--- config.mk ---
export PLATFORM = asap7
export DESIGN_NAME = nibble_serial_branch_comp_flat
export DESIGN_NICKNAME = d
export VERILOG_FILES = /design/src/rtl/nibble_serial_branch_comp_if.sv /design/src/rtl/nibble_serial_branch_comp.sv /design/src/flat_wrapper.sv
export SDC_FILE = /design/constraint.sdc
export NUM_CORES = 1
export LEC_CHECK = 0
export BUFFER_PORTS_ARGS = -buffer_cell BUFx3_ASAP7_75t_R
export CAP_MARGIN = 5
export CORE_MARGIN = 1
export CORE_UTILIZATION = 55
export CORNER = BC
export DETAILED_ROUTE_END_ITERATION = 10
export PLACE_DENSITY_LB_ADDON = 0.15
export SETUP_SLACK_MARGIN = 5.0
export SLEW_MARGIN = 20
export SYNTH_ARGS = -nofsm -noshare
export SYNTH_HDL_FRONTEND = slang
export SYNTH_SLANG_ARGS = --single-unit
--- constraint.sdc ---
# times in ps, capacitances in fF
create_clock -name clk -period 250 [get_ports clk]
set_input_delay 12.5 -clock clk [delete_from_list [all_inputs] [get_ports clk]]
set_output_delay 12.5 -clock clk [all_outputs]
set_load 2 [all_outputs]
--- src/rtl/nibble_serial_branch_comp_if.sv ---
// Handshake bundle for the digit-serial branch comparator:
// operand/funct3 request side plus registered result side.
interface nibble_serial_branch_comp_if #(
  parameter int WIDTH = 32
);
  logic             in_valid;
  logic             in_ready;
  logic [WIDTH-1:0] rs1;
  logic [WIDTH-1:0] rs2;
  logic [2:0]       funct3;
  logic             out_valid;
  logic             out_ready;
  logic             eq;
  logic             lt;
  logic             gt;
  logic             taken;
  logic             illegal;

  modport master (
    output in_valid, rs1, rs2, funct3, out_ready,
    input  in_ready, out_valid, eq, lt, gt, taken, illegal
  );

  modport slave (
    input  in_valid, rs1, rs2, funct3, out_ready,
    output in_ready, out_valid, eq, lt, gt, taken, illegal
  );
endinterface

--- src/rtl/nibble_serial_branch_comp.sv ---
// RV32I branch comparator evaluated one DIGIT-bit slice per clock,
// LSB-first, with a running eq/lt/gt cascade between slices.
module nibble_serial_branch_comp #(
  parameter int WIDTH = 32,
  parameter int DIGIT = 4
) (
  input logic clk,
  input logic rst,
  nibble_serial_branch_comp_if.slave bus
);
  localparam int STEPS = WIDTH / DIGIT;
  localparam int CW = (STEPS > 1) ? $clog2(STEPS) : 1;
  localparam logic [CW-1:0] LAST = CW'(STEPS - 1);
  localparam logic [WIDTH-1:0] MSB = {1'b1, {(WIDTH-1){1'b0}}};

  typedef enum logic [1:0] {IDLE, RUN, DONE} state_t;

  state_t           state;
  logic [WIDTH-1:0] a, b;
  logic [2:0]       f3;
  logic [CW-1:0]    cnt;
  logic             c_eq, c_lt, c_gt;
  logic [DIGIT-1:0] da, db;
  logic             n_eq, n_lt, n_gt;
  logic             n_taken, n_illegal;
  logic             sgn;
  logic             r_valid, r_eq, r_lt, r_gt;
  logic             r_taken, r_illegal;

  assign bus.in_ready  = (state == IDLE);
  assign bus.out_valid = r_valid;
  assign bus.eq        = r_eq;
  assign bus.lt        = r_lt;
  assign bus.gt        = r_gt;
  assign bus.taken     = r_taken;
  assign bus.illegal   = r_illegal;

  // Flipping the sign bits turns a signed compare into an unsigned one
  assign sgn = (bus.funct3[2:1] == 2'b10);
  assign da  = a[DIGIT-1:0];
  assign db  = b[DIGIT-1:0];

  always_comb begin
    n_eq = c_eq;
    n_lt = c_lt;
    n_gt = c_gt;
    if (da > db) begin
      n_gt = 1'b1;
      n_lt = 1'b0;
      n_eq = 1'b0;
    end else if (da < db) begin
      n_gt = 1'b0;
      n_lt = 1'b1;
      n_eq = 1'b0;
    end
  end

  always_comb begin
    n_taken   = 1'b0;
    n_illegal = 1'b0;
    unique case (f3)
      3'b000:         n_taken = n_eq;
      3'b001:         n_taken = !n_eq;
      3'b100, 3'b110: n_taken = n_lt;
      3'b101, 3'b111: n_taken = !n_lt;
      default:        n_illegal = 1'b1;
    endcase
  end

  always_ff @(posedge clk or posedge rst) begin
    if (rst) begin
      state     <= IDLE;
      a         <= '0;
      b         <= '0;
      f3        <= '0;
      cnt       <= '0;
      c_eq      <= 1'b1;
      c_lt      <= 1'b0;
      c_gt      <= 1'b0;
      r_valid   <= 1'b0;
      r_eq      <= 1'b0;
      r_lt      <= 1'b0;
      r_gt      <= 1'b0;
      r_taken   <= 1'b0;
      r_illegal <= 1'b0;
    end else begin
      unique case (state)
        IDLE: begin
          if (bus.in_valid) begin
            f3    <= bus.funct3;
            a     <= sgn ? (bus.rs1 ^ MSB) : bus.rs1;
            b     <= sgn ? (bus.rs2 ^ MSB) : bus.rs2;
            c_eq  <= 1'b1;
            c_lt  <= 1'b0;
            c_gt  <= 1'b0;
            cnt   <= '0;
            state <= RUN;
          end
        end
        RUN: begin
          c_eq <= n_eq;
          c_lt <= n_lt;
          c_gt <= n_gt;
          a    <= a >> DIGIT;
          b    <= b >> DIGIT;
          cnt  <= cnt + 1'b1;
          if (cnt == LAST) begin
            r_eq      <= n_eq;
            r_lt      <= n_lt;
            r_gt      <= n_gt;
            r_taken   <= n_taken;
            r_illegal <= n_illegal;
            r_valid   <= 1'b1;
            state     <= DONE;
          end
        end
        DONE: begin
          if (bus.out_ready) begin
            r_valid <= 1'b0;
            state   <= IDLE;
          end
        end
        default: state <= IDLE;
      endcase
    end
  end
endmodule

--- src/flat_wrapper.sv ---
// flat-port wrapper written by rule: the top's interface ports become plain ports
module nibble_serial_branch_comp_flat 
#(
  parameter int WIDTH = 32,
  parameter int DIGIT = 4
)
  (clk, rst, bus_in_valid, bus_rs1, bus_rs2, bus_funct3, bus_out_ready, bus_in_ready, bus_out_valid, bus_eq, bus_lt, bus_gt, bus_taken, bus_illegal);
  nibble_serial_branch_comp_if #(.WIDTH(WIDTH)) bus_i ();
  input logic clk;
  input logic rst;
  input wire logic [$bits(bus_i.in_valid)-1:0] bus_in_valid;
  input wire logic [$bits(bus_i.rs1)-1:0] bus_rs1;
  input wire logic [$bits(bus_i.rs2)-1:0] bus_rs2;
  input wire logic [$bits(bus_i.funct3)-1:0] bus_funct3;
  input wire logic [$bits(bus_i.out_ready)-1:0] bus_out_ready;
  output wire logic [$bits(bus_i.in_ready)-1:0] bus_in_ready;
  output wire logic [$bits(bus_i.out_valid)-1:0] bus_out_valid;
  output wire logic [$bits(bus_i.eq)-1:0] bus_eq;
  output wire logic [$bits(bus_i.lt)-1:0] bus_lt;
  output wire logic [$bits(bus_i.gt)-1:0] bus_gt;
  output wire logic [$bits(bus_i.taken)-1:0] bus_taken;
  output wire logic [$bits(bus_i.illegal)-1:0] bus_illegal;
  assign bus_i.in_valid = bus_in_valid;
  assign bus_i.rs1 = bus_rs1;
  assign bus_i.rs2 = bus_rs2;
  assign bus_i.funct3 = bus_funct3;
  assign bus_i.out_ready = bus_out_ready;
  assign bus_in_ready = bus_i.in_ready;
  assign bus_out_valid = bus_i.out_valid;
  assign bus_eq = bus_i.eq;
  assign bus_lt = bus_i.lt;
  assign bus_gt = bus_i.gt;
  assign bus_taken = bus_i.taken;
  assign bus_illegal = bus_i.illegal;
  nibble_serial_branch_comp #(.WIDTH(WIDTH), .DIGIT(DIGIT)) u_core (.clk(clk), .rst(rst), .bus(bus_i));
endmodule
==> flow_summary.ini, run 1 <==
[status]
outcome = finished, final reports clean

[power]
sequential_group_share_of_total_power_pct = 37.9
worst_ir_drop_vdd_mv = 12.6
power.switching_fraction_pct = 39.3
pint_mw = 1.58
clock_power_share_pct = 10.6
pwr-share-comb_pct = 51.5
psw_mw = 1.02
leakagePower_nw = 38.0
powerDensity_mw_per_mm2 = 32100

[clock_tree]
clock_sinks = 81
cts_tree = done
cts_repair_resize_count = 0
cts_inserted_buffers = 9
cts_max_level = 3
hold_buffers = 96
max-clock-path-buffers = 2
cts.root.buffer_cell = BUFx2
post_cts_setup_buffer_count = 0
worstSkewPairLatency_ps = 49
clk_transition_reported_paths_ps = 31

[logic_synthesis]
ys_types = 33
synth_sequential_area_ratio_pct = 50.9
synth-seq-cells = 81
synth_warnings = 1
netlist_area_um2 = 60.3
synthesis.area_per_instance_um2 = 0.160
synthFlopType = DFFASRHQNx1
synthCells = 376
ys_async_sr_fraction_pct = 100

[timing]
rsz0062_at_grt = false
clock_skews_ps = 4.68
final_min_period_over_clock_period_pct = 87.8
max_slew_margin_pct = 51.7
max_slew_vio_count = 0
setup_total_negative_slack_ps = 0
timing.final.hold_violations = 0
clock.fmax_mhz = 4550
period_needed_ps = 220
slew_at_the_pin_closest_to_its_max_slew_limit_ps = 155
setup_viol = 0

[routing]
drtIter0Drc = 170
avgRoutedWirePerCell_um = 1.69
antenna_viol_nets_final = 0
drt_drc_violations_left = 0
avgViaCountPerCell = 6.40
drt_wl_total_um = 1220
drt_pre_antenna_iters = 4
routed-via-count = 4610

[layout]
mostFrequentLayoutCells = BUFx2 (121), BUFx3 (88), DFFASRHQNx1 (81), TIEHIx1 (81), NAND2x1 (67)
register_area_um2 = 30.7
synthToLayoutAreaGrowth_pct = 34.8
multi_input_area_um2 = 26.3
layout.cells.most_common = BUFx2
layout.cells.non_filler = 720
final_layout_size_suffix_gt1_share_pct = 47.0
finalNetCount = 710
nFillCells = 514
antenna_cells = 0

[critical_path]
start_kind = flop
regToRegStartpoint = u_core.state[0]
timing.critical_path.fanout_max = 27
regToRegSetupSlack_ps = 30
cp_data_arrival_time_ps = 254
timing.rr.end = u_core.b[24]
setup.worst_path.end = u_core.b[24]
timing.critical_path.to_type = flop
criticalPathCategory = flop to flop
r2r_cells = 5
timing.critical_path.required_ps = 284
crit_path_start = u_core.state[0]

[die]
area_of_the_core_um2 = 107
floorplan.initialDensity_pct = 56.4
floorplan.io_pins = 78
chipHeight_um = 12.5
design.die.area_um2 = 155
chipWidth_um = 12.5
row_count = 38

[grt]
top_usage_layer = M2
global_route.usage.m3_pct = 20.3
vias_in_the_first_global_route = 4366
grtUsagem2_pct = 21.6
grt_use_m4_pct = 2.98
grt_usage_pct = 9.87
grt_start_max_net_pins = 45
grt_pass1_wl_um = 1960
grt_overflow = 0

[placed_design]
half_perimeter_wire_length_after_placement_um = 827
place.gp.congestion = 0.518
place.detailed.instances = 593
port_buffers = 77

[hold_path]
min_path_type = input port to flop

[job]
timing.max_cap.violations = 0
-- worst min path at each step --
stage,cells past startpoint,end,slack (ps),from
5_1_grt,5,u_core.a[1],0.05,bus_rs1[1]
3_5_place_dp,3,u_core.f3[2],27,bus_funct3[2]
6_report,5,u_core.a[14],2,bus_rs1[14]
3_3_place_gp,3,u_core.f3[2],27,bus_funct3[2]
2_1_floorplan,2,u_core.f3[2],14,bus_funct3[2]
4_1_cts,5,u_core.b[21],0.07,bus_rs2[21]
-- layer usage --
metal,part of all wire [%],wire length [um]
M7,0,0
M6,0,0
M5,5.4,66
M4,9.9,121
M3,52,628
M2,33,402
-- stage by stage --
stage               power, mW  hold slack [ps]  setup slack (ps)  instance area (um^2)  utilization, %
floorplan                2.15             14.0              24.8                  63.8               -
global placement         2.27             26.7              44.3                  71.7            67.1
detailed placement       2.30             26.5              41.7                  71.7            67.1
CTS                      2.60           0.0669              35.4                  80.1            75.0
global route             2.70           0.0521              23.3                  81.2            76.0
finish                   2.61             1.58              30.4                  81.2            76.0
-- power groups by stage --
stage | Clock [mW] | Sequential, mW | Combinational (mW)
4_1_cts | 0.277 | 0.987 | 1.34
5_1_grt | 0.291 | 1.00 | 1.41
3_3_place_gp | 0 | 0.999 | 1.27
3_5_place_dp | 0 | 1.00 | 1.29
2_1_floorplan | 0 | 0.974 | 1.18
6_report | 0.276 | 0.987 | 1.34
-- cells in the mapped netlist (4+ instances only) --
cell type / count / area (um^2)
AOI21x1: 57 / 6.65
OA211x2: 56 / 6.53
OAI21x1: 4 / 0.467
NAND2x1: 67 / 5.86
AO32x1: 8 / 0.933
OA21x2: 8 / 0.816
INVx1: 22 / 0.962
AND2x2: 6 / 0.525
AO21x1: 7 / 0.612
DFFASRHQNx1: 81 / 30.7
XOR2x2: 4 / 0.642
BUFx2: 24 / 1.75
-- cell families after synthesis --
family / share of synthesized area [%]
other: 0.0726
xor gates and xnor gates: 2.18
and+or+nand+nor: 12.7
DFF: 50.9
buffers and inverters: 5.30
AOI/OAI and AO/OA: 28.6
adders and majority gates: 0.218
-- sequential cells by signal, indices dropped and copies added, names as in the netlist, 2 cells and up --
| signal | cells |
|---|---|
| u_core.state | 2 |
| u_core.cnt | 3 |
| u_core.f3 | 3 |
| u_core.a | 32 |
| u_core.b | 32 |
-- cell type report --
class | count | area share (%)
Clock buffer | 12 | 1.40
Inverter | 23 | 1.29
Tie cell | 81 | 4.36
Tap cell | 76 | 2.73
Multi-Input combinational cell | 243 | 32.4
Clock inverter | 4 | 0.377
Sequential cell | 81 | 37.8
Timing Repair Buffer | 200 | 19.6
-- worst max-delay path, stage by stage, from the launching register on --
cell and delay, ps:
DFFASRHQNx1 58, INVx3 19, OA21x2 34, BUFx3 35, OA211x2 40, AOI21x1 9
Power figures use the tool's default switching activity.
==> run 2: changes to the inputs <==
==> constraint.sdc (replaced) <==
# times in ps, capacitances in fF
create_clock -name clk -period 265 [get_ports clk]
set_input_delay 13.25 -clock clk [delete_from_list [all_inputs] [get_ports clk]]
set_output_delay 13.25 -clock clk [all_outputs]
set_load 2 [all_outputs]
==> run 2 against run 1 <==
Sequential power down 5.8%. Final area is essentially flat. Combinational power shrank 5%. Sequential share of layout area is essentially flat. Clock skew is 0.57 ps lower. Routed wire length down 1.1%. First-iteration DRC count is 8.2% lower. Clock-buffer cell count is the same. Highest routed layer is now M6.
==> flow_summary.ini, run 2 (synthesis gave the netlist of run 1 again) <==
[routing]
avgRoutedWirePerCell_um = 1.68
antenna_viol_nets_final = 0
drt_pre_antenna_iters = 4
drtIter0Drc = 156
avgViaCountPerCell = 6.52
routed-via-count = 4690
drt_wl_total_um = 1210
drt_drc_violations_left = 0

[layout]
synthToLayoutAreaGrowth_pct = 34.6
antenna_cells = 0
finalNetCount = 709
nFillCells = 497
layout.cells.most_common = BUFx2
final_layout_size_suffix_gt1_share_pct = 47.0
fin_util_pct = 75.9
mostFrequentLayoutCells = BUFx2 (123), BUFx3 (84), DFFASRHQNx1 (81), TIEHIx1 (81), NAND2x1 (67)
multi_input_area_um2 = 26.3
reg.largest.list = u_core.a: 32 flops, u_core.b: 32 flops
register_area_um2 = 30.7

[timing]
max_slew_vio_count = 0
rsz0062_at_grt = false
final_min_period_over_clock_period_pct = 89.7
setup_total_negative_slack_ps = 0
timing.final.hold_violations = 0
period_needed_ps = 238
clock.fmax_mhz = 4210
clock_skews_ps = 4.11
setup_viol = 0
post-route-worst-setup-slack_ps = 27.3
max_slew_margin_pct = 50.1
slew_at_the_pin_closest_to_its_max_slew_limit_ps = 160

[critical_path]
timing.critical_path.fanout_max = 48
criticalPathCategory = flop to flop
number_of_stages_on_the_worst_setup_path = 5
start_kind = flop
family_with_the_most_delay_on_the_worst_path = buffers and inverters
slowest_stage = DFFASRHQNx1
r2r_cells = 5
timing.critical_path.required_ps = 311
cp_data_arrival_time_ps = 284
timing.critical_path.to_type = flop
crit_chain = BUFx3, OAI21x1, BUFx6f, AO32x1, BUFx2
critical_path.max_stage_delay_ps = 57
critical_path_buf_inv_count = 3

[power]
leakagePower_nw = 38.0
power.switching_fraction_pct = 39.4
finalPower_mw = 2.45
pwr-share-comb_pct = 51.7
psw_uw = 964
sequential_group_share_of_total_power_pct = 38.0
clock_power_share_pct = 10.2
powerDensity_mw_per_mm2 = 30200
worst_ir_drop_vdd_mv = 13.6
pint_mw = 1.48

[placed_design]
half_perimeter_wire_length_after_placement_um = 804
dp_worst_setup_slack_ps = 63.8
place.gp.congestion = 0.522
port_buffers = 77

[grt]
vias_in_the_first_global_route = 4381
grt_overflow = 0
grt_start_max_net_pins = 59
grt_pass1_wl_um = 1980
grt_usage_pct = 9.84

[die]
row_count = 38
design.die.area_um2 = 155
floorplan.io_pins = 78
chipHeight_um = 12.5
area_of_the_core_um2 = 107
chipWidth_um = 12.5
floorplan.initialDensity_pct = 56.4

[hold_path]
min_path_type = input port to flop
hold-path-cell-count = 5

[status]
outcome = finished, final reports clean

[clock_tree]
post_cts_setup_buffer_count = 0
cts_tree = done
cts_repair_resize_count = 0
clock_sinks = 81
clk_transition_reported_paths_ps = 30
cts_max_level = 3
cts.root.buffer_cell = BUFx2
worstSkewPairLatency_ps = 49
cts_inserted_buffers = 9
max-clock-path-buffers = 2

[job]
timing.max_cap.violations = 0
## run 2: changes by cell type in the layout (fill, tap and decap cells not counted), sizes merged
cell and change:
BUF -1
## run 2: power groups by stage
stage | Clock, mW | Sequential (mW) | Combinational [mW]
after global placement | 0 | 0.942 | 1.20
final | 0.251 | 0.930 | 1.27
after global routing | 0.266 | 0.943 | 1.32
after detailed placement | 0 | 0.945 | 1.22
after CTS | 0.253 | 0.930 | 1.26
after floorplan | 0 | 0.919 | 1.11
## run 2: through the flow
step	instance area [um^2]	hold WS [ps]	cells
final	81.2	1.96	719
after global placement	71.6	27.6	591
after CTS	79.9	0.0287	701
after detailed placement	71.6	27.9	591
after global routing	81.2	0.0722	719
after floorplan	63.8	14.7	456
## run 2: layout make-up
cell class | instances | area share [%]
tap | 76 | 2.73
tie | 81 | 4.37
inverter | 23 | 1.29
timing repair buffer | 199 | 19.7
multi-input combinational | 243 | 32.5
clock buffer | 12 | 1.28
sequential | 81 | 37.8
clock inverter | 4 | 0.395
## run 2: per-layer routing
layer  wire length (um)  part of all wire, %  vias up  track usage, %
M7                    0                    0        -               0
M6                    3                 0.25        0               0
M5                   52                  4.3        2            3.76
M4                  109                  9.0       54            2.46
M3                  630                   52      303            20.5
M2                  409                   34     2576            21.6
M1                    -                    -     1755               -
## run 2: worst reg2reg max path, stage delays in order, from the launching register on
cell and delay, ps:
DFFASRHQNx1 57, BUFx3 29, OAI21x1 16, BUFx6f 22, AO32x1 98, BUFx2 15
## run 2: repair_timing
action | 4_1_cts | 5_1_grt
hold buffers | 94 | 18
endpoints found under the setup margin | 0 | 0
hold endpoints to repair | 103 | 18
## run 2: worst paths after layout
kind	startpoint	to	slack, ps
max	u_core.state[1]	u_core.a[30]	27
min	bus_rs2[9]	u_core.b[9]	2
max reg2reg	u_core.state[1]	u_core.a[30]	27
min reg2reg	u_core.a[17]	u_core.a[17]	39
max in group asynchronous	rst	u_core.a[25]	170
min in group asynchronous	rst	u_core.b[26]	3
==> run 3: changes to the inputs <==
--- a/config.mk
+++ b/config.mk
@@ -5,15 +5,16 @@
 export SDC_FILE = /design/constraint.sdc
 export NUM_CORES = 1
 export LEC_CHECK = 0
+export ABC_AREA = 1
 export BUFFER_PORTS_ARGS = -buffer_cell BUFx3_ASAP7_75t_R
 export CAP_MARGIN = 5
-export CORE_MARGIN = 1
+export CORE_MARGIN = 2
 export CORE_UTILIZATION = 55
 export CORNER = BC
 export DETAILED_ROUTE_END_ITERATION = 10
 export PLACE_DENSITY_LB_ADDON = 0.15
 export SETUP_SLACK_MARGIN = 5.0
-export SLEW_MARGIN = 20
+export SLEW_MARGIN = 10
 export SYNTH_ARGS = -nofsm -noshare
 export SYNTH_HDL_FRONTEND = slang
 export SYNTH_SLANG_ARGS = --single-unit
==> run 3 against run 2 <==
Critical path depth rose by 1. Final area rose by 3.8%. Die area rose by 37%. Power rose by 14%. Sequential power fell by 3.2%. Clock power fell by 6%. Synthesized cell count rose by 20%. Area after synthesis rose by 2.4%. Hold slack improved by 0.66 ps. Via count rose by 10%. Clock-buffer cell count rose by 2. Critical endpoint is now u_core.cnt[2]. Largest cell class unchanged.
==> flow_summary.ini, run 3 <==
[logic_synthesis]
synth_sequential_area_ratio_pct = 49.8
ys_types = 24
ys_async_sr_fraction_pct = 100
synth.most_common_cell = AO21x1
synthCells = 452
synthFlopType = DFFASRHQNx1
synth_area_leader_cell = DFFASRHQNx1
netlist_top_cells_count = AO21x1 (127), DFFASRHQNx1 (81), INVx1 (80), OA21x2 (50), NOR2x1 (27)
synth_top_cell_area_share_pct = 49.8
netlist_area_um2 = 61.7
synth-seq-cells = 81
netlist_top_cells_area = DFFASRHQNx1 (50%), AO21x1 (18%), OA21x2 (8.3%)
synth_warnings = 1
synthesis.area_per_instance_um2 = 0.137

[timing]
post-route-worst-setup-slack_ps = 36.8
max_slew_vio_count = 0
fin_hold_ws_ps = 2.62
slew_at_the_pin_closest_to_its_max_slew_limit_ps = 141
timing.final.hold_violations = 0
setup_total_negative_slack_ps = 0
setup_viol = 0
period_needed_ps = 228
clock_skews_ps = 3.84
final_min_period_over_clock_period_pct = 86.1
rsz0062_at_grt = false
clock.fmax_mhz = 4380
max_slew_margin_pct = 55.9

[routing]
antenna_viol_nets_final = 0
drt_pre_antenna_iters = 4
avgViaCountPerCell = 6.28
drt_drc_violations_left = 0
avgRoutedWirePerCell_um = 1.74
drtIter0Drc = 108
drt_wl_total_um = 1440
routed-via-count = 5172

[clock_tree]
worstSkewPairLatency_ps = 47
post_cts_setup_buffer_count = 0
cts.root.buffer_cell = BUFx2
cts_tree = done
max-clock-path-buffers = 2
cts_inserted_buffers = 9
clock_sinks = 81
cts_max_level = 3
clk_transition_reported_paths_ps = 26

[layout]
fin_util_pct = 78.0
layout.cells.most_common = BUFx2
finalNetCount = 815
final_cell_area_um2 = 84.2
mostFrequentLayoutCells = BUFx2 (157), AO21x1 (126), BUFx3 (83), DFFASRHQNx1 (81), TIEHIx1 (81)
reg.largest.list = u_core.a: 32 flops, u_core.b: 32 flops
synthToLayoutAreaGrowth_pct = 36.5
antenna_cells = 0
final_layout_size_suffix_gt1_share_pct = 40.8

[placed_design]
dp_worst_setup_slack_ps = 35.4
placement_stage_cell_area_um2 = 72.6
place.gp.congestion = 0.545
half_perimeter_wire_length_after_placement_um = 899
port_buffers = 77

[critical_path]
timing.critical_path.to_type = flop
slowest_stage = DFFASRHQNx1
number_of_stages_on_the_worst_setup_path = 6
timing.critical_path.required_ps = 298
start_kind = flop
timing.rr.end = u_core.cnt[2]
setup.worst_path.end = u_core.cnt[2]
criticalPathCategory = flop to flop
crit_path_start = u_core.state[0]
cp_data_arrival_time_ps = 262
family_with_the_most_delay_on_the_worst_path = buffers and inverters
regToRegStartpoint = u_core.state[0]
timing.critical_path.fanout_max = 54
regToRegSetupSlack_ps = 37
critical_path.max_stage_delay_ps = 56
crit_chain = NOR2x2, BUFx3, INVx2, NOR2x1, INVx1, AND3x1
r2r_cells = 6
critical_path_buf_inv_count = 3

[die]
chipWidth_um = 14.6
design.die.area_um2 = 213
chipHeight_um = 14.6
floorplan.io_pins = 78
area_of_the_core_um2 = 108
floorplan.initialDensity_pct = 57.1
row_count = 38

[grt]
grt_usage_pct = 8.10
grt_start_max_net_pins = 70
vias_in_the_first_global_route = 4965
grt_overflow = 0
grt_pass1_wl_um = 2300

[job]
timing.max_cap.violations = 0

[power]
leakagePower_nw = 38.3
powerDensity_mw_per_mm2 = 33100
worst_ir_drop_vdd_mv = 13.5

[hold_path]
min_path_type = input port to flop

[status]
outcome = finished, final reports clean
-- run 3: metrics by stage --
step	power, mW	std cells
CTS	2.77	816
finish	2.79	823
global placement	2.47	665
global route	2.88	823
floorplan	2.36	532
detailed placement	2.49	665
-- run 3: worst min path at each step --
stage | endpoint | from | cells past startpoint | slack, ps
2_1_floorplan | u_core.f3[0] | bus_funct3[0] | 1 | 16
3_3_place_gp | u_core.f3[0] | bus_funct3[0] | 2 | 27
3_5_place_dp | u_core.f3[0] | bus_funct3[0] | 2 | 28
4_1_cts | u_core.b[27] | bus_rs2[27] | 3 | -10
5_1_grt | u_core.b[27] | bus_rs2[27] | 4 | 0.6
6_report | u_core.b[31] | bus_funct3[1] | 6 | 3
-- run 3: repair_timing --
item | CTS | global route
gates resized for setup | 0 | 0
hold buffers | 137 | 7
hold endpoints to repair | 102 | 12
-- run 3: logic make-up after synthesis --
| kind of cell | share of synthesized area, % |
|---|---|
| buffers and inverters | 9.92 |
| AND/OR/NAND/NOR | 8.36 |
| AO/OA/AOI/OAI | 30.6 |
| flip-flops | 49.8 |
| other | 0.0709 |
| XOR/XNOR | 1.30 |
-- run 3: worst reg2reg max path: cells and delay by family, from the launching register on --
family	cells	stage delay (ps)
AND/OR/NAND/NOR	3	68
buffers and inverters	3	91
flip-flops	1	56
-- run 3: per-layer routing --
metal  wire [um]  GRT usage (%)  up-vias
M7             0              0        -
M6             0              0        0
M1             -              -     1978
M3           753           17.3      389
M5            80           3.43        0
M4           153           2.18       60
M2           448           16.5     2745
-- run 3: final cells by class --
type	count	area (um^2)
Inverter	83	3.69
Sequential cell	81	30.7
Clock buffer	14	1.18
Multi-Input combinational cell	259	24.9
Tie cell	81	3.54
Fill cell	515	23.8
Tap cell	76	2.22
Timing Repair Buffer	229	18.1
-- run 3: report_power, final --
| part | leakage [nW] | internal, mW | total, mW | switching, mW |
|---|---|---|---|---|
| registers | 9.32 | 0.781 | 0.900 | 0.119 |
| clock network | 0.794 | 0.0897 | 0.237 | 0.147 |
| logic | 28.2 | 0.865 | 1.65 | 0.786 |
| total | 38.3 | 1.74 | 2.79 | 1.05 |
